**config.mk**
```make
export PLATFORM = ihp-sg13g2
export DESIGN_NAME = mem_access_unit
export DESIGN_NICKNAME = d
export VERILOG_FILES = /design/src/rtl/mem_pkg.sv /design/src/rtl/mem_access_unit_store_merge.sv /design/src/rtl/mem_access_unit.sv
export SDC_FILE = /design/constraint.sdc
export NUM_CORES = 1
export LEC_CHECK = 0
export ABC_AREA = 1
export BUFFER_PORTS_ARGS = -buffer_cell sg13g2_buf_2
export CORE_MARGIN = 25
export CORE_UTILIZATION = 45
export CTS_CLUSTER_SIZE = 8
export DETAILED_ROUTE_END_ITERATION = 7
export GPL_ROUTABILITY_DRIVEN = 1
export PLACE_DENSITY = 0.69
export SLEW_MARGIN = 10
export SYNTH_ARGS = -nofsm -noshare
export SYNTH_HDL_FRONTEND = slang
export SYNTH_SLANG_ARGS = --single-unit
export TNS_END_PERCENT = 5
```
**constraint.sdc**
```tcl
create_clock -name clk -period 1.55 [get_ports clk]
set_clock_uncertainty 0.2 [all_clocks]
set_input_delay 0.155 -clock clk [delete_from_list [all_inputs] [get_ports clk]]
set_output_delay 0.155 -clock clk [all_outputs]
set_load 0.01 [all_outputs]
```
**src/rtl/mem_pkg.sv**
```systemverilog
// Shared types and constants for the MEM-stage data-memory access unit.
package mem_pkg;

    localparam int ADDR_W = 16;
    localparam int DATA_W = 16;

    localparam logic SIZE_BYTE = 1'b0;
    localparam logic SIZE_WORD = 1'b1;

    typedef enum logic [2:0] {
        IDLE    = 3'd0,
        RD      = 3'd1,
        RDRSP   = 3'd2,
        WR      = 3'd3,
        RMW_RD  = 3'd4,
        RMW_MRG = 3'd5,
        ERR     = 3'd6
    } state_e;

endpackage

```
**src/rtl/mem_access_unit_store_merge.sv**
```systemverilog
// Byte-store lane merge: keeps the old upper byte and inserts the new low byte.
module store_merge
    import mem_pkg::*;
(
    input  logic [7:0]        old_hi,
    input  logic [7:0]        new_byte,
    output logic [DATA_W-1:0] merged
);

    assign merged = {old_hi, new_byte};

endmodule

```
**src/rtl/mem_access_unit.sv**
```systemverilog
// MEM-stage load/store initiator for the 16-bit byte-addressed data memory.
// Optional macro ALIGN_CHECK_EN: odd-address word requests are rejected with rsp_err.
module mem_access_unit
    import mem_pkg::*;
(
    input  logic              clk,
    input  logic              reset_n,
    input  logic              req_valid,
    output logic              req_ready,
    input  logic              req_write,
    input  logic              req_size,
    input  logic [ADDR_W-1:0] req_addr,
    input  logic [DATA_W-1:0] req_wdata,
    output logic              rsp_valid,
    output logic [DATA_W-1:0] rsp_rdata,
    output logic              rsp_err,
    output logic              mem_wrEnable,
    output logic              mem_rdEnable,
    output logic [ADDR_W-1:0] mem_address,
    output logic [DATA_W-1:0] mem_in,
    output logic              mem_numberOfByte,
    input  logic [DATA_W-1:0] mem_out
);

    state_e            state_r, state_nxt_s;
    logic              size_r;
    logic [7:0]        wbyte_r;
    logic [ADDR_W-1:0] addr_r, addr_s;
    logic [DATA_W-1:0] merged_s;
    logic              accept_s, misalign_s;

    logic              ready_r, rsp_valid_r, rsp_err_r, wr_en_r, rd_en_r, nob_r;
    logic [DATA_W-1:0] rsp_rdata_r, mem_in_r;
    logic [ADDR_W-1:0] mem_addr_r;

    logic              ready_nxt_s, rsp_valid_nxt_s, rsp_err_nxt_s;
    logic              wr_nxt_s, rd_nxt_s, nob_nxt_s;
    logic [DATA_W-1:0] rsp_rdata_nxt_s, mem_in_nxt_s;
    logic [ADDR_W-1:0] mem_addr_nxt_s;

    assign accept_s = req_valid && (state_r == IDLE);
    // The accepting cycle issues straight from the request fields; later cycles use the latched copy.
    assign addr_s   = (state_r == IDLE) ? req_addr : addr_r;

`ifdef ALIGN_CHECK_EN
    assign misalign_s = (req_size == SIZE_WORD) && req_addr[0];
`else
    assign misalign_s = 1'b0;
`endif

    store_merge u_store_merge (
        .old_hi   (mem_out[DATA_W-1:8]),
        .new_byte (wbyte_r),
        .merged   (merged_s)
    );

    // Next-state decode.
    always_comb begin
        state_nxt_s = state_r;
        case (state_r)
            IDLE: begin
                if (!accept_s)                    state_nxt_s = IDLE;
                else if (misalign_s)              state_nxt_s = ERR;
                else if (!req_write)              state_nxt_s = RD;
                else if (req_size == SIZE_WORD)   state_nxt_s = WR;
                else                              state_nxt_s = RMW_RD;
            end
            RD:      state_nxt_s = RDRSP;
            RDRSP:   state_nxt_s = IDLE;
            WR:      state_nxt_s = IDLE;
            RMW_RD:  state_nxt_s = RMW_MRG;
            RMW_MRG: state_nxt_s = WR;
            ERR:     state_nxt_s = IDLE;
            default: state_nxt_s = IDLE;
        endcase
    end

    // Output decode: memory strobes follow the state being entered, responses the state being left.
    always_comb begin
        wr_nxt_s        = (state_nxt_s == WR);
        rd_nxt_s        = (state_nxt_s == RD) || (state_nxt_s == RMW_RD);
        mem_addr_nxt_s  = (wr_nxt_s || rd_nxt_s) ? addr_s : {ADDR_W{1'b0}};
        ready_nxt_s     = (state_nxt_s == IDLE);
        rsp_valid_nxt_s = (state_r == RDRSP) || (state_r == WR) || (state_r == ERR);
        rsp_err_nxt_s   = (state_r == ERR);
        case (state_nxt_s)
            RD:      nob_nxt_s = req_size;
            RMW_RD:  nob_nxt_s = SIZE_WORD;
            default: nob_nxt_s = SIZE_BYTE;
        endcase
        if (!wr_nxt_s)                mem_in_nxt_s = {DATA_W{1'b0}};
        else if (state_r == RMW_MRG)  mem_in_nxt_s = merged_s;
        else                          mem_in_nxt_s = req_wdata;
        if (state_r != RDRSP)         rsp_rdata_nxt_s = rsp_rdata_r;
        else if (size_r == SIZE_WORD) rsp_rdata_nxt_s = mem_out;
        else                          rsp_rdata_nxt_s = {8'h00, mem_out[7:0]};
    end

    // State, latched request fields and registered outputs.
    always_ff @(posedge clk or negedge reset_n) begin
        if (!reset_n) begin
            state_r     <= IDLE;
            size_r      <= SIZE_BYTE;
            wbyte_r     <= 8'h00;
            addr_r      <= {ADDR_W{1'b0}};
            ready_r     <= 1'b1;
            rsp_valid_r <= 1'b0;
            rsp_err_r   <= 1'b0;
            rsp_rdata_r <= {DATA_W{1'b0}};
            wr_en_r     <= 1'b0;
            rd_en_r     <= 1'b0;
            nob_r       <= 1'b0;
            mem_addr_r  <= {ADDR_W{1'b0}};
            mem_in_r    <= {DATA_W{1'b0}};
        end else begin
            state_r     <= state_nxt_s;
            if (accept_s) begin
                size_r  <= req_size;
                wbyte_r <= req_wdata[7:0];
                addr_r  <= req_addr;
            end
            ready_r     <= ready_nxt_s;
            rsp_valid_r <= rsp_valid_nxt_s;
            rsp_err_r   <= rsp_err_nxt_s;
            rsp_rdata_r <= rsp_rdata_nxt_s;
            wr_en_r     <= wr_nxt_s;
            rd_en_r     <= rd_nxt_s;
            nob_r       <= nob_nxt_s;
            mem_addr_r  <= mem_addr_nxt_s;
            mem_in_r    <= mem_in_nxt_s;
        end
    end

    assign req_ready        = ready_r;
    assign rsp_valid        = rsp_valid_r;
    assign rsp_err          = rsp_err_r;
    assign rsp_rdata        = rsp_rdata_r;
    assign mem_wrEnable     = wr_en_r;
    assign mem_rdEnable     = rd_en_r;
    assign mem_numberOfByte = nob_r;
    assign mem_address      = mem_addr_r;
    assign mem_in           = mem_in_r;

endmodule

```
# --- Word level (Yosys, flattened, before mapping) ---
# Cells that the tools add are included.
totals:
  reg_bits: 82
  input_bits: 53
  word_cells: 40
op_classes:
  n_eq_ne: 10
  muxes: 10
  reduce_logical: 7
op_table:
  columns: ["operator", "n"]
  rows:
  - ["$mux 16", 5]
  - ["$eq 3x3->1 const B", 4]
  - ["$pmux 3 s4", 1]
  - ["$eq 3x2->1 const B", 3]
  - ["$mux 3", 3]
  - ["$eq 3x1->1 const B", 2]
  - ["$logic_not 3->1", 2]
  - ["$logic_or 1x1->1", 4]
  - ["$ne 3x2->1 const B", 1]
  - ["$pmux 1 s2", 1]
  - ["$logic_and 1x1->1", 1]

# --- Longest topological paths before layout ---
# Gate-level depths: netlist of run 1.
depth:
  word_depth: 8
  depth_mapped: 10

# --- Cells and area by module ---
# From an unflattened synthesis of run 1, not the netlist that was laid out.
hier_totals:
  cells_unflattened: 280
  hier_area_um2: 6121.8
by_module_without_submodules:
  columns: ["mod", "instances", "cells_each", "area_each_um2", "seq_area_each_um2"]
  rows:
  - ["mem_access_unit", 1, 264, 6005.7, 4017.1]
  - ["store_merge", 1, 16, 116.1, 0.0]

# --- Least setup slack after synthesis of run 1 ---
# No wires, ideal clock.
synth_path:
  path_type: "register to register"
  start: "reg state_r[2]"
  end: "reg mem_addr_r[10], in the netlist mem_address[10]"
  setup_time_ns: 0.118
  arrival_ns: 1.012
  t_required_ns: 1.232
  setup_slack_ns: 0.220
  stages_incl_launch_ff: 11
  cell_sequence: "dfrbpq_1 nor2_2 nand3_1 buf_4 nor2b_2 nor2b_1 nand2_1 nor2b_1 nor3_2 buf_4 nor2b_1"
synth_between:
  elab_chain_cells: 8
  elab_cells_between_ends: 14
synth_rtl:
  columns: ["element", "line", "text"]
  rows:
  - ["start, declared", "mem_access_unit.sv:25", "state_e state_r, state_nxt_s;"]
  - ["start signal, assigned", "mem_access_unit.sv:116", "state_r <= state_nxt_s;"]
  - ["$logic_not 3->1", "mem_access_unit.sv:41, mem_access_unit.sv:43, mem_access_unit.sv:60", null]
  - ["$logic_and 1x1->1", "mem_access_unit.sv:41", "assign accept_s = req_valid && (state_r == IDLE);"]
  - ["$mux 3", "mem_access_unit.sv:62", "if (!accept_s) state_nxt_s = IDLE;"]
  - ["$pmux 3 s4", "mem_access_unit.sv:60", "case (state_r)"]
  - ["$eq 3x1->1 or $eq 3x3->1 (tied branches)", "mem_access_unit.sv:81", "rd_nxt_s = (state_nxt_s == RD) || (state_nxt_s == RMW_RD);"]
  - ["$logic_or 1x1->1", "mem_access_unit.sv:81", null]
  - ["$logic_or 1x1->1", "mem_access_unit.sv:82", "mem_addr_nxt_s = (wr_nxt_s || rd_nxt_s) ? addr_s : {ADDR_W{1'b0}};"]
  - ["$mux 16 (*)", "mem_access_unit.sv:82", null]
  - ["via mem_addr_nxt_s[10]", "mem_access_unit.sv:39", "logic [ADDR_W-1:0] mem_addr_nxt_s;"]
  - ["end signal, assigned", "mem_access_unit.sv:113", "mem_addr_r <= {ADDR_W{1'b0}};"]
  - ["end signal, assigned", "mem_access_unit.sv:129", "mem_addr_r <= mem_addr_nxt_s;"]
  - ["end, declared", "mem_access_unit.sv:34", "logic [ADDR_W-1:0] mem_addr_r;"]
# The timed path passes the listed nets; every way through them passes the cells marked *.
# A chain may end at the register's enable or synchronous reset.

# --- Worst setup path after layout of run 1 ---
layout_path:
  start: "reg state_r[2]"
  end: "reg mem_addr_r[1], in the netlist mem_address[1]"
layout_between:
  elab_chain_cells: 8
  elab_cells_between_ends: 14
layout_rtl:
  columns: ["element", "line"]
  rows:
  - ["$logic_not 3->1", "mem_access_unit.sv:41, mem_access_unit.sv:60"]
  - ["$logic_and 1x1->1", "mem_access_unit.sv:41"]
  - ["$mux 3", "mem_access_unit.sv:62"]
  - ["$pmux 3 s4 (*)", "mem_access_unit.sv:60"]
  - ["via state_nxt_s[0]", "mem_access_unit.sv:25"]
  - ["$eq 3x1->1 or $eq 3x3->1 (tied branches)", "mem_access_unit.sv:81"]
  - ["$logic_or 1x1->1", "mem_access_unit.sv:81"]
  - ["$logic_or 1x1->1 (*)", "mem_access_unit.sv:82"]
  - ["$mux 16 (*)", "mem_access_unit.sv:82"]
  - ["via mem_addr_nxt_s[1]", "mem_access_unit.sv:39"]
# Marked as above.

==> results by group, run 1 <==
Synth
  – Seq/Total Area, Yosys: 66.9%
  – Syn Area/Cell: 22.7 sq um
  – Mapped cell area: 6010 sq um
  – Synth Warn #: 1
  – Area leader, netlist: dfrbpq_1
  – Syn nets: 317
  – Cells after Synth: 264
  – Synth top area cells: dfrbpq_1 67%, mux2_1 15%, nand2_1 4.4%
  – Yosys cell types: 19
  – Top cell type's share of synthesized area: around two thirds
  – Synthesis-stage register bit count: 82

Timing
  – Post-layout minimum cycle time: 1.49 ns
  – Final setup TNS: 0 ns
  – Setup violators final: 0
  – Max transition margin: 84.7%
  – Peak Freq: 0.671 GHz
  – Period Utilization, post-route: between 90% and 100%
  – Least-Margin Pin Slew: 0.384 ns
  – Slew Viols, Final: 0
  – Fin. Hold Viols: 0
  – Max-fanout violation count: 1

Place
  – Count of input and output buffers: around 110
  – GPL Wtd Cong: 0.538
  – Hpwl dp: 9.63 mm

Global route
  – Global-route wire length before repair: 18.9 mm
  – GR Overflow Total: 0
  – GRT busiest layer: Metal2
  – Metal3 usage: a little over a tenth
  – Metal2 usage: ~16%
  – Pin count of the biggest net entering global routing: 17
  – Vias in the first global route: 2728
  – All-Layer GR Usage: 6.48%
  – Initial antenna violation count: 0
  – Metal4 Usage GRT: 0%

Hold path
  – Worst min path class: register to register

Outcome
  – Status: finished, violations left
  – Violated checks: fanout limit

Power
  – Total Power: 7.61 mW
  – Power per cell area: 888 nW/um^2
  – Max rail drop VDD: approximately 14000 uV
  – Pleak: 358 nW

Critical path
  – Data arrival, critical path: 1.50 ns
  – Setup CP Type: register to register
  – Slowest CP cell: dfrbpq_1
  – Critical Path RT: 1.56 ns
  – Crit path launch type: register
  – Worst Setup End Kind: register
  – Crit Path Max Fanout: 5
  – CP cell instances: nor2_2, nand3_1, buf_4, o21ai_1, nor2b_1, nor3_2, buf_1, buf_1, nor2b_1
  – Family with the most delay on the worst path: simple AND/OR/NAND/NOR gates
  – Crit path largest cell delay: ~0.21 ns
  – Crit path buffers/inverters: 3

Layout
  – Most frequent cells in the layout: 111 x buf_2, 81 x dfrbpq_1, 52 x dlygate4sd3_1
  – Synth-to-Final Area Change: 42.6%
  – # diodes: 0
  – Share of layout cells above drive strength 1: 29.2%
  – Fill count: 566
  – Commonest non-fill, non-tap cell in the layout: buf_2
  – Final nets: 528

Detailed routing
  – Drt pass-1 iters: 4
  – Starting DRC count in detailed routing: approximately 130
  – Number of remaining DRC errors: 0
  – Via density: 5.16
  – Total Wirelength: 13.0 mm
  – Post-route ant nets: 0
  – Via Count: 2511
  – Drt wl/cell: 26.8 microns

Clock network
  – Clock Path Buffers: 2
  – CTS tree: done
  – CTS clk-pin slew, worst paths: 0.03 ns
  – Total CTS buffers: 17
  – Clock Latency Late Sink: 0.34 ns
  – CTS root buf: buf_4
  – H-tree Lvls: 4
  – Clock Sinks: 82

Floorplan
  – Die Y: 166 microns
  – DIE WIDTH: 166 microns
  – Core Footprint: 13000 sq um
  – Tapcell count: 0
  – Starting density of the core: 46.2%
  – I/O Pins: around 110
  – DIE AREA: 27400 sq um
  – Rows: 30

Flow run
  – Max Cap Viol: 0
## sequential cells by signal, indices dropped and copies added (netlist names), 3 cells and up
name         count
wbyte_r          8
mem_address     16
addr_r          16
mem_in          16
state_r          3
rsp_rdata       16
## through the flow
| step | instance area (sq um) | utilization (%) | setup slack, ns | instances | hold slack [ns] |
|---|---|---|---|---|---|
| after detailed placement | 7190 | 55.2 | 0.00215 | 398 | 0.0904 |
| after floorplan | 6010 | - | 0.220 | 264 | 0.0520 |
| final | 8560 | 65.8 | 0.0592 | 487 | 0.0919 |
| after global placement | 7190 | 55.2 | 0.0899 | 398 | 0.0868 |
| after global routing | 8560 | 65.8 | -0.0488 | 487 | 0.0847 |
| after CTS | 8500 | 65.4 | 0.0000121 | 481 | 0.101 |
## report_power, final
| group | total [mW] | switching, mW | internal (mW) |
|---|---|---|---|
| clock network | 1.36 | 0.554 | 0.805 |
| logic | 2.10 | 0.885 | 1.22 |
| registers | 4.14 | 0.214 | 3.93 |
| total | 7.61 | 1.65 | 5.95 |
## cell usage after synthesis
| library cell | number |
|---|---|
| inv_1 | 16 |
| dfrbpq_1 | 82 |
| or2_1 | 1 |
| inv_2 | 2 |
| nand3_1 | 10 |
| buf_4 | 2 |
| buf_2 | 1 |
| nand2_1 | 36 |
| a21o_1 | 1 |
| nor3_2 | 2 |
| a21oi_1 | 17 |
| nor3_1 | 1 |
| mux2_1 | 49 |
| buf_1 | 8 |
| nor2_2 | 4 |
| nor2b_1 | 19 |
| nor2_1 | 3 |
| nor2b_2 | 1 |
| o21ai_1 | 9 |
## layer usage
layer | up-vias | wire length (microns)
Metal5 | - | 0
Metal4 | 0 | 103
Metal3 | 19 | 6010
Metal2 | 1115 | 6920
Metal1 | 1377 | -
## worst paths after layout
| path | startpoint | end | slack (ns) | depth (start not counted) |
|---|---|---|---|---|
| worst max-delay path | state_r[2] | mem_address[1] | 0.06 | 9 |
| worst min-delay path | wbyte_r[2] | mem_in[2] | 0.09 | 2 |
| worst max register to register | state_r[2] | mem_address[1] | 0.06 | 9 |
| worst min register to register | wbyte_r[2] | mem_in[2] | 0.09 | 2 |
| max in group asynchronous | reset_n | rsp_rdata[2] | 0.44 | 4 |
| min in group asynchronous | reset_n | addr_r[1] | 0.21 | 2 |
## timing repair
action	in CTS	in global routing
hold buffers	52	0
setup buffers	0	6
gates resized for setup	0	3
setup endpoints to repair	0	26
endpoints found under the hold margin	86	0
## final cells by class
cell class | instances | area (sq um) | area share [%]
Sequential cell | 82 | 4020 | 46.9
Timing Repair Buffer | 203 | 2180 | 25.5
Multi-Input combinational cell | 153 | 1790 | 20.9
Clock buffer | 17 | 392 | 4.58
Inverter | 18 | 102 | 1.19
Clock inverter | 14 | 76.2 | 0.890
## worst reg2reg max path, stage delays in order (launching register included)
cell	delay, ns
dfrbpq_1	0.21
nor2_2	0.08
nand3_1	0.10
buf_4	0.10
o21ai_1	0.15
nor2b_1	0.20
nor3_2	0.11
buf_1	0.09
buf_1	0.07
nor2b_1	0.06
## kinds of logic (layout without fill, tap and decap cells)
group / Yosys count / in the layout / synth area share [%]
DFF: 82 / 82 / 66.9
AOI/OAI and AO/OA: 27 / 27 / 4.14
buffers and inverters: 29 / 252 / 3.29
muxes: 49 / 49 / 14.8
and+or+nand+nor: 77 / 77 / 10.9
(Power assumes the default switching activity.)
==> run 2, diff against run 1 <==
- SYNTH_HIERARCHICAL: unset -> 1
- clock period: 1.55 -> 1.58 ns (I/O delays scaled with it)
==> run 2 against run 1 <==
Net effect:
- the run still ends with fanout limit unresolved
- largest cell class unchanged
- non-clock buffer count decreased by 7
- critical path depth increased by 1
- register-to-register slack improved by 0.06 ns
- count of clock-buffer cells in the layout unchanged
- worst hold slack improved by 0.0047 ns
- critical path type unchanged
- via count decreased by 0.28%
- routed wire length decreased by 2.5%
==> results by group, run 2 <==
Outcome
  – Status: finished, violations left
  – Violated checks: fanout limit

Synth
  – Compound-gate portion of the synthesized area: 4.06% (-0.079 points)
  – Area leader, netlist: dfrbpq_1
  – Most frequent cells after synthesis: 82 x dfrbpq_1, 49 x mux2_1, 36 x nand2_1
  – Post-synthesis mux area share: 14.5% (-0.28 points)
  – Syn nets: 333 (+5.0%)
  – Syn Area/Cell: 21.9 sq um (-3.9%)
  – Yosys cell types: 19 (unchanged)
  – Synthesis-stage register bit count: 82 (unchanged)
  – Simple-gate portion of the synthesized area: 10.7% (-0.21 points)
  – Synth Warn #: 4 (+3)
  – Mapped cell area: 6120 sq um (+1.9%)
  – Count leader, synth: dfrbpq_1
  – Synth top area cells: dfrbpq_1 66%, mux2_1 15%, nand2_1 4.3%
  – Main combinational cell family by area after synthesis: multiplexers
  – Top cell type's share of synthesized area: 65.6% (-1.3 points)
  – Top FF cell, synth: dfrbpq_1
  – Xor/xnor cell area share of the yosys netlist: 0% (unchanged)
  – Seq/Total Area, Yosys: 65.6% (-1.3 points)
  – Cells after Synth: 280 (+6.1%)

Floorplan
  – Rows: 30 (unchanged)
  – Die Y: 167 microns (+0.67%)
  – Core Footprint: 13200 sq um (+1.3%)
  – I/O Pins: 107 (unchanged)
  – Starting density of the core: 46.5% (+0.31 points)
  – Tapcell count: 0 (unchanged)
  – DIE AREA: 27800 sq um (+1.3%)
  – DIE WIDTH: 167 microns (+0.67%)

Timing
  – Peak Freq: 0.687 GHz (+2.4%)
  – Max-fanout violation count: 1 (unchanged)
  – Post-layout minimum cycle time: 1.46 ns (-0.0345 ns)
  – Fin. Hold Viols: 0 (unchanged)
  – Max transition margin: 89.9% (+5.3 points)
  – Period Utilization, post-route: 92.2% (-4.0 points)
  – Least-Margin Pin Slew: 0.252 ns (-0.132 ns)
  – Setup violators final: 0 (unchanged)
  – Unrepaired setup endpoints after global routing: false
  – Fin Hold WS: 0.0966 ns (+0.00472 ns)
  – Slew Viols, Final: 0 (unchanged)

Detailed routing
  – Number of remaining DRC errors: 0 (unchanged)
  – Via Count: 2504 (-0.28%)
  – Post-route ant nets: 0 (unchanged)
  – Drt wl/cell: 26.5 microns (-1.0%)
  – Starting DRC count in detailed routing: 128 (-2.3%)
  – Drt pass-1 iters: 4 (unchanged)
  – Via density: 5.22 (+1.2%)
  – Total Wirelength: 12.7 mm (-2.5%)

Clock network
  – Clock Latency Late Sink: 0.33 ns (about the same)
  – CTS clk-pin slew, worst paths: 0.03 ns (about the same)
  – Clock Sinks: 82 (unchanged)
  – CTS tree: done
  – Clock Path Buffers: 2 (unchanged)
  – Total CTS buffers: 17 (unchanged)
  – H-tree Lvls: 4 (unchanged)
  – CTS root buf: buf_4

Power
  – Total Power: 7.40 mW (-2.8%)
  – Power per cell area: 870 nW/um^2 (-2.1%)
  – Pleak: 366 nW (+2.2%)
  – Max rail drop VDD: 10500 uV (-25%)

Layout
  – Most frequent cells in the layout: 110 x buf_2, 82 x dfrbpq_1, 52 x dlygate4sd3_1
  – Layout Cells excl Fill: 480 (-1.4%)
  – Fill count: 606 (+7.1%)
  – Final nets: 521 (-1.3%)
  – Synth-to-Final Area Change: 38.9%
  – Share of layout cells above drive strength 1: 29.0% (-0.20 points)
  – # diodes: 0 (unchanged)
  – Commonest non-fill, non-tap cell in the layout: buf_2

Global route
  – GR Overflow Total: 0 (unchanged)
  – Pin count of the biggest net entering global routing: 17 (unchanged)
  – All-Layer GR Usage: 6.33% (-0.15 points)
  – Initial antenna violation count: 0 (unchanged)
  – Global-route wire length before repair: 19.6 mm (+3.8%)
  – Vias in the first global route: 2815 (+3.2%)

Critical path
  – Crit path launch type: register
  – Worst Setup End Kind: register
  – Crit Path Max Fanout: 7 (+2)
  – Critical Path RT: 1.60 ns (+0.04 ns)
  – Data arrival, critical path: 1.48 ns (-0.02 ns)
  – Setup CP Type: register to register

Flow run
  – Max Cap Viol: 0 (unchanged)

Place
  – GPL Wtd Cong: 0.547 (+1.8%)
  – Count of input and output buffers: 106 (unchanged)
  – Hpwl dp: 9.69 mm (+0.67%)
  – Dpl cells: 395 (-0.75%)

Hold path
  – Worst min path class: register to register
## run 2: cell types whose count changed in the layout (fill, tap and decap cells not counted), sizes merged
cell,previous run,this run
buf,168,161
## run 2: area by class of cell
class | count | area (sq um) | area share, %
multi-input cells | 153 | 1790 | 21.1
clock inverters | 14 | 76.2 | 0.896
inverters | 18 | 102 | 1.20
flip-flops and latches | 82 | 4020 | 47.2
repair buffers | 196 | 2120 | 25.0
clock buffers | 17 | 392 | 4.61
## run 2: logic make-up after synthesis
kind of cell | after synthesis
flops | 82
simple gates | 77
compound gates | 27
buf+inv | 45
mux | 49
## run 2: worst max-delay path, cell delays in order, from the launching register on
cell and delay [ns]:
dfrbpq_1 0.22, nor2_2 0.08, nand3_1 0.09, buf_4 0.10, nor2_1 0.07, nor2_2 0.07, nand2_1 0.04, nor2b_1 0.06
nor3_2 0.22, buf_1 0.15, nor2b_1 0.04
## run 2: per-stage QoR
stage                     util, %  area (sq um)  setup TNS, ns  worst slack, ns
after floorplan                 -          6120              0            0.250
after detailed placement     54.2          7140        -0.0144         -0.00551
after global routing         64.5          8500              0           0.0161
after CTS                    64.4          8480              0           0.0556
after global placement       54.2          7140              0            0.110
final                        64.5          8500              0            0.124
## run 2: final timing paths
path | endpoint | slack, ns | depth (start not counted) | start
setup / recovery | mem_address[3] | 0.12 | 10 | state_r[0]
hold / removal | rsp_rdata[8] | 0.1 | 2 | rsp_rdata[8]
setup reg to reg | mem_address[3] | 0.12 | 10 | state_r[0]
hold reg to reg | rsp_rdata[8] | 0.1 | 2 | rsp_rdata[8]
max in group asynchronous | rsp_rdata[0] | 0.50 | 4 | reset_n
min in group asynchronous | mem_in[13] | 0.24 | 2 | reset_n
## run 2: timing repair
item	4_1_cts	5_1_grt
setup buffers	2	0
gates resized for setup	0	4
pin swaps	1	0
endpoints found under the setup margin	8	18
hold endpoints to repair	79	0
hold buffers	52	0
cloned	0	0
## run 2: per-layer routing
layer / track usage [%] / vias to the layer above / wire, microns
Metal1: - / 1371 / -
Metal2: 15.2 / 1115 / 6640
Metal3: 10.6 / 18 / 6010
Metal4: 0 / 0 / 75
Metal5: 0 / - / 0
## run 2: power by group
group / internal (mW) / total [mW] / switching, mW
sequential: 3.85 / 4.07 / 0.213
combinational: 1.16 / 2.00 / 0.839
clock: 0.790 / 1.33 / 0.540
==> run 3, diff against run 2 <==
- REMOVE_ABC_BUFFERS: unset -> 1
==> run 3 against run 2 <==
Net effect:
- largest cell class unchanged
- maximum frequency decreased by 3.9%
- utilization stayed put
- cell area is the same
- cell count up 0.63%
- the flow still finishes with violations (fanout limit)
- critical path depth down 4
==> results by group, run 3 (synthesis results as in run 2) <==
Outcome
  – Status: finished, violations left
  – Violated checks: fanout limit

Detailed routing
  – Via Count: 2617 (+4.5%)
  – Drt wl/cell: 27.7 microns (+4.4%)
  – Via density: 5.42 (+3.9%)
  – Total Wirelength: 13.4 mm (+5.0%)
  – Post-route ant nets: 0 (unchanged)
  – Number of remaining DRC errors: 0 (unchanged)
  – Drt pass-1 iters: 4 (unchanged)
  – Starting DRC count in detailed routing: 150 (+17%)

Critical path
  – Worst Setup End Kind: register
  – CP cell instances: nor2_2, nand3_1, buf_1, buf_1, buf_2, mux2_1
  – Slowest CP cell: dfrbpq_1
  – Critical Path RT: 1.60 ns (about the same)
  – Crit path largest cell delay: 0.22 ns (about the same)
  – Data arrival, critical path: 1.53 ns (+0.05 ns)
  – Setup CP Type: register to register
  – Crit path launch type: register
  – Most used cell, CP: buf_1
  – Crit Path Max Fanout: 8 (+1)

Global route
  – Metal3 usage: 8.97% (-1.6 points)
  – All-Layer GR Usage: 6.69% (+0.35 points)
  – Vias in the first global route: 2780 (-1.2%)
  – Global-route wire length before repair: 20.5 mm (+4.3%)
  – GRT busiest layer: Metal2
  – GR Overflow Total: 0 (unchanged)
  – Metal4 Usage GRT: 0.318% (+0.32 points)
  – Pin count of the biggest net entering global routing: 17 (unchanged)
  – Metal2 usage: 18.6% (+3.4 points)
  – Initial antenna violation count: 0 (unchanged)

Place
  – Placed inst area: 7130 sq um (-0.15%)
  – Hpwl dp: 9.90 mm (+2.1%)
  – Post-place setup slack: -0.000659 ns (+0.00485 ns)
  – GPL Wtd Cong: 0.528 (-3.6%)
  – Count of input and output buffers: 106 (unchanged)

Timing
  – Unrepaired setup endpoints after global routing: true
  – Max transition margin: 90.6% (+0.66 points)
  – Least-Margin Pin Slew: 0.235 ns (-0.0167 ns)
  – Peak Freq: 0.660 GHz (-3.9%)
  – Fin. Hold Viols: 0 (unchanged)
  – Post-layout minimum cycle time: 1.51 ns (+0.0585 ns)
  – Period Utilization, post-route: 95.9% (+3.7 points)
  – Setup violators final: 0 (unchanged)
  – Worst setup margin: 0.0651 ns (-0.0585 ns)
  – Slew Viols, Final: 0 (unchanged)
  – Max-fanout violation count: 1 (unchanged)

Clock network
  – CTS clk-pin slew, worst paths: 0.03 ns (about the same)
  – Clock Latency Late Sink: 0.34 ns (about the same)
  – H-tree Lvls: 4 (unchanged)
  – CTS root buf: buf_4
  – Clock Sinks: 82 (unchanged)
  – CTS tree: done
  – Clock Path Buffers: 2 (unchanged)
  – Total CTS buffers: 17 (unchanged)

Hold path
  – Worst min path class: register to register

Power
  – Power per cell area: 874 nW/um^2 (+0.41%)
  – Pleak: 361 nW (-1.3%)
  – Max rail drop VDD: 8390 uV (-20%)

Layout
  – Final Core Density: 64.5% (unchanged)
  – # diodes: 0 (unchanged)
  – Design area: 8500 sq um (unchanged)
  – Commonest non-fill, non-tap cell in the layout: buf_2
  – Most frequent cells in the layout: 109 x buf_2, 82 x dfrbpq_1, 52 x dlygate4sd3_1
  – Synth-to-Final Area Change: 38.9% (unchanged)
  – Share of layout cells above drive strength 1: 28.4% (-0.59 points)
  – Final nets: 524 (+0.58%)
  – Fill count: 638 (+5.3%)

Flow run
  – Max Cap Viol: 0 (unchanged)

Floorplan
  – DIE AREA: 27800 sq um (unchanged)
  – Tapcell count: 0 (unchanged)
  – DIE WIDTH: 167 microns (unchanged)
  – Core Footprint: 13200 sq um (unchanged)
  – Die Y: 167 microns (unchanged)
  – I/O Pins: 107 (unchanged)
  – Rows: 30 (unchanged)
  – Starting density of the core: 46.5% (unchanged)
==> run 3: path summary, 6_finish.rpt <==
check / startpoint / to / slack (ns) / cells after the start
max in group asynchronous: reset_n / rsp_rdata[0] / 0.52 / 4
worst max-delay path: state_r[0] / addr_r[4] / 0.07 / 6
min in group asynchronous: reset_n / addr_r[1] / 0.31 / 3
worst min-delay path: rsp_rdata[10] / rsp_rdata[10] / 0.1 / 2
worst min register to register: rsp_rdata[10] / rsp_rdata[10] / 0.1 / 2
worst max register to register: state_r[0] / addr_r[4] / 0.07 / 6
==> run 3: power by group <==
part / total [mW] / internal, mW / switching, mW
Clock: 1.34 / 0.790 / 0.550
Combinational: 2.02 / 1.16 / 0.868
Sequential: 4.06 / 3.85 / 0.209
Total: 7.43 / 5.80 / 1.63
==> run 3: layout make-up <==
cell class	count	area [sq um]	area share, %
Clock buffer	17	392	4.61
Clock inverter	14	76.2	0.896
Inverter	18	102	1.20
Multi-Input combinational cell	153	1790	21.1
Sequential cell	82	4020	47.2
Timing Repair Buffer	199	2120	24.9
==> run 3: metrics by stage <==
step	instances	hold WS, ns	TNS, ns	total power [mW]
2_1_floorplan	253	0.0550	-24.91	5.29
3_3_place_gp	394	0.0890	0	5.94
3_5_place_dp	394	0.0897	-0.000659	5.99
4_1_cts	477	0.0995	0	7.44
5_1_grt	483	0.113	-0.527	7.83
6_report	483	0.0980	0	7.43
==> run 3: worst max-delay path, delay by kind of cell (launching register included) <==
| family | cells | cell delay, ns |
|---|---|---|
| buf+inv | 3 | 0.55 |
| simple gates | 2 | 0.26 |
| flops | 1 | 0.22 |
| mux | 1 | 0.16 |
==> run 3: timing repair <==
item                                    4_1_cts  5_1_grt
endpoints found under the setup margin        5       26
hold buffers                                 52        0
pin swaps                                     0        2
setup buffers                                 0        6
resized for setup                             2        2
hold endpoints to repair                     81        0
==> run 3: layer usage <==
layer   part of all wire [%]  wire length, microns  vias up
Metal1                     -                     -     1370
Metal2                    59                  7940     1196
Metal3                    38                  5030       51
Metal4                   3.0                   397        0
Metal5                     0                     0        -
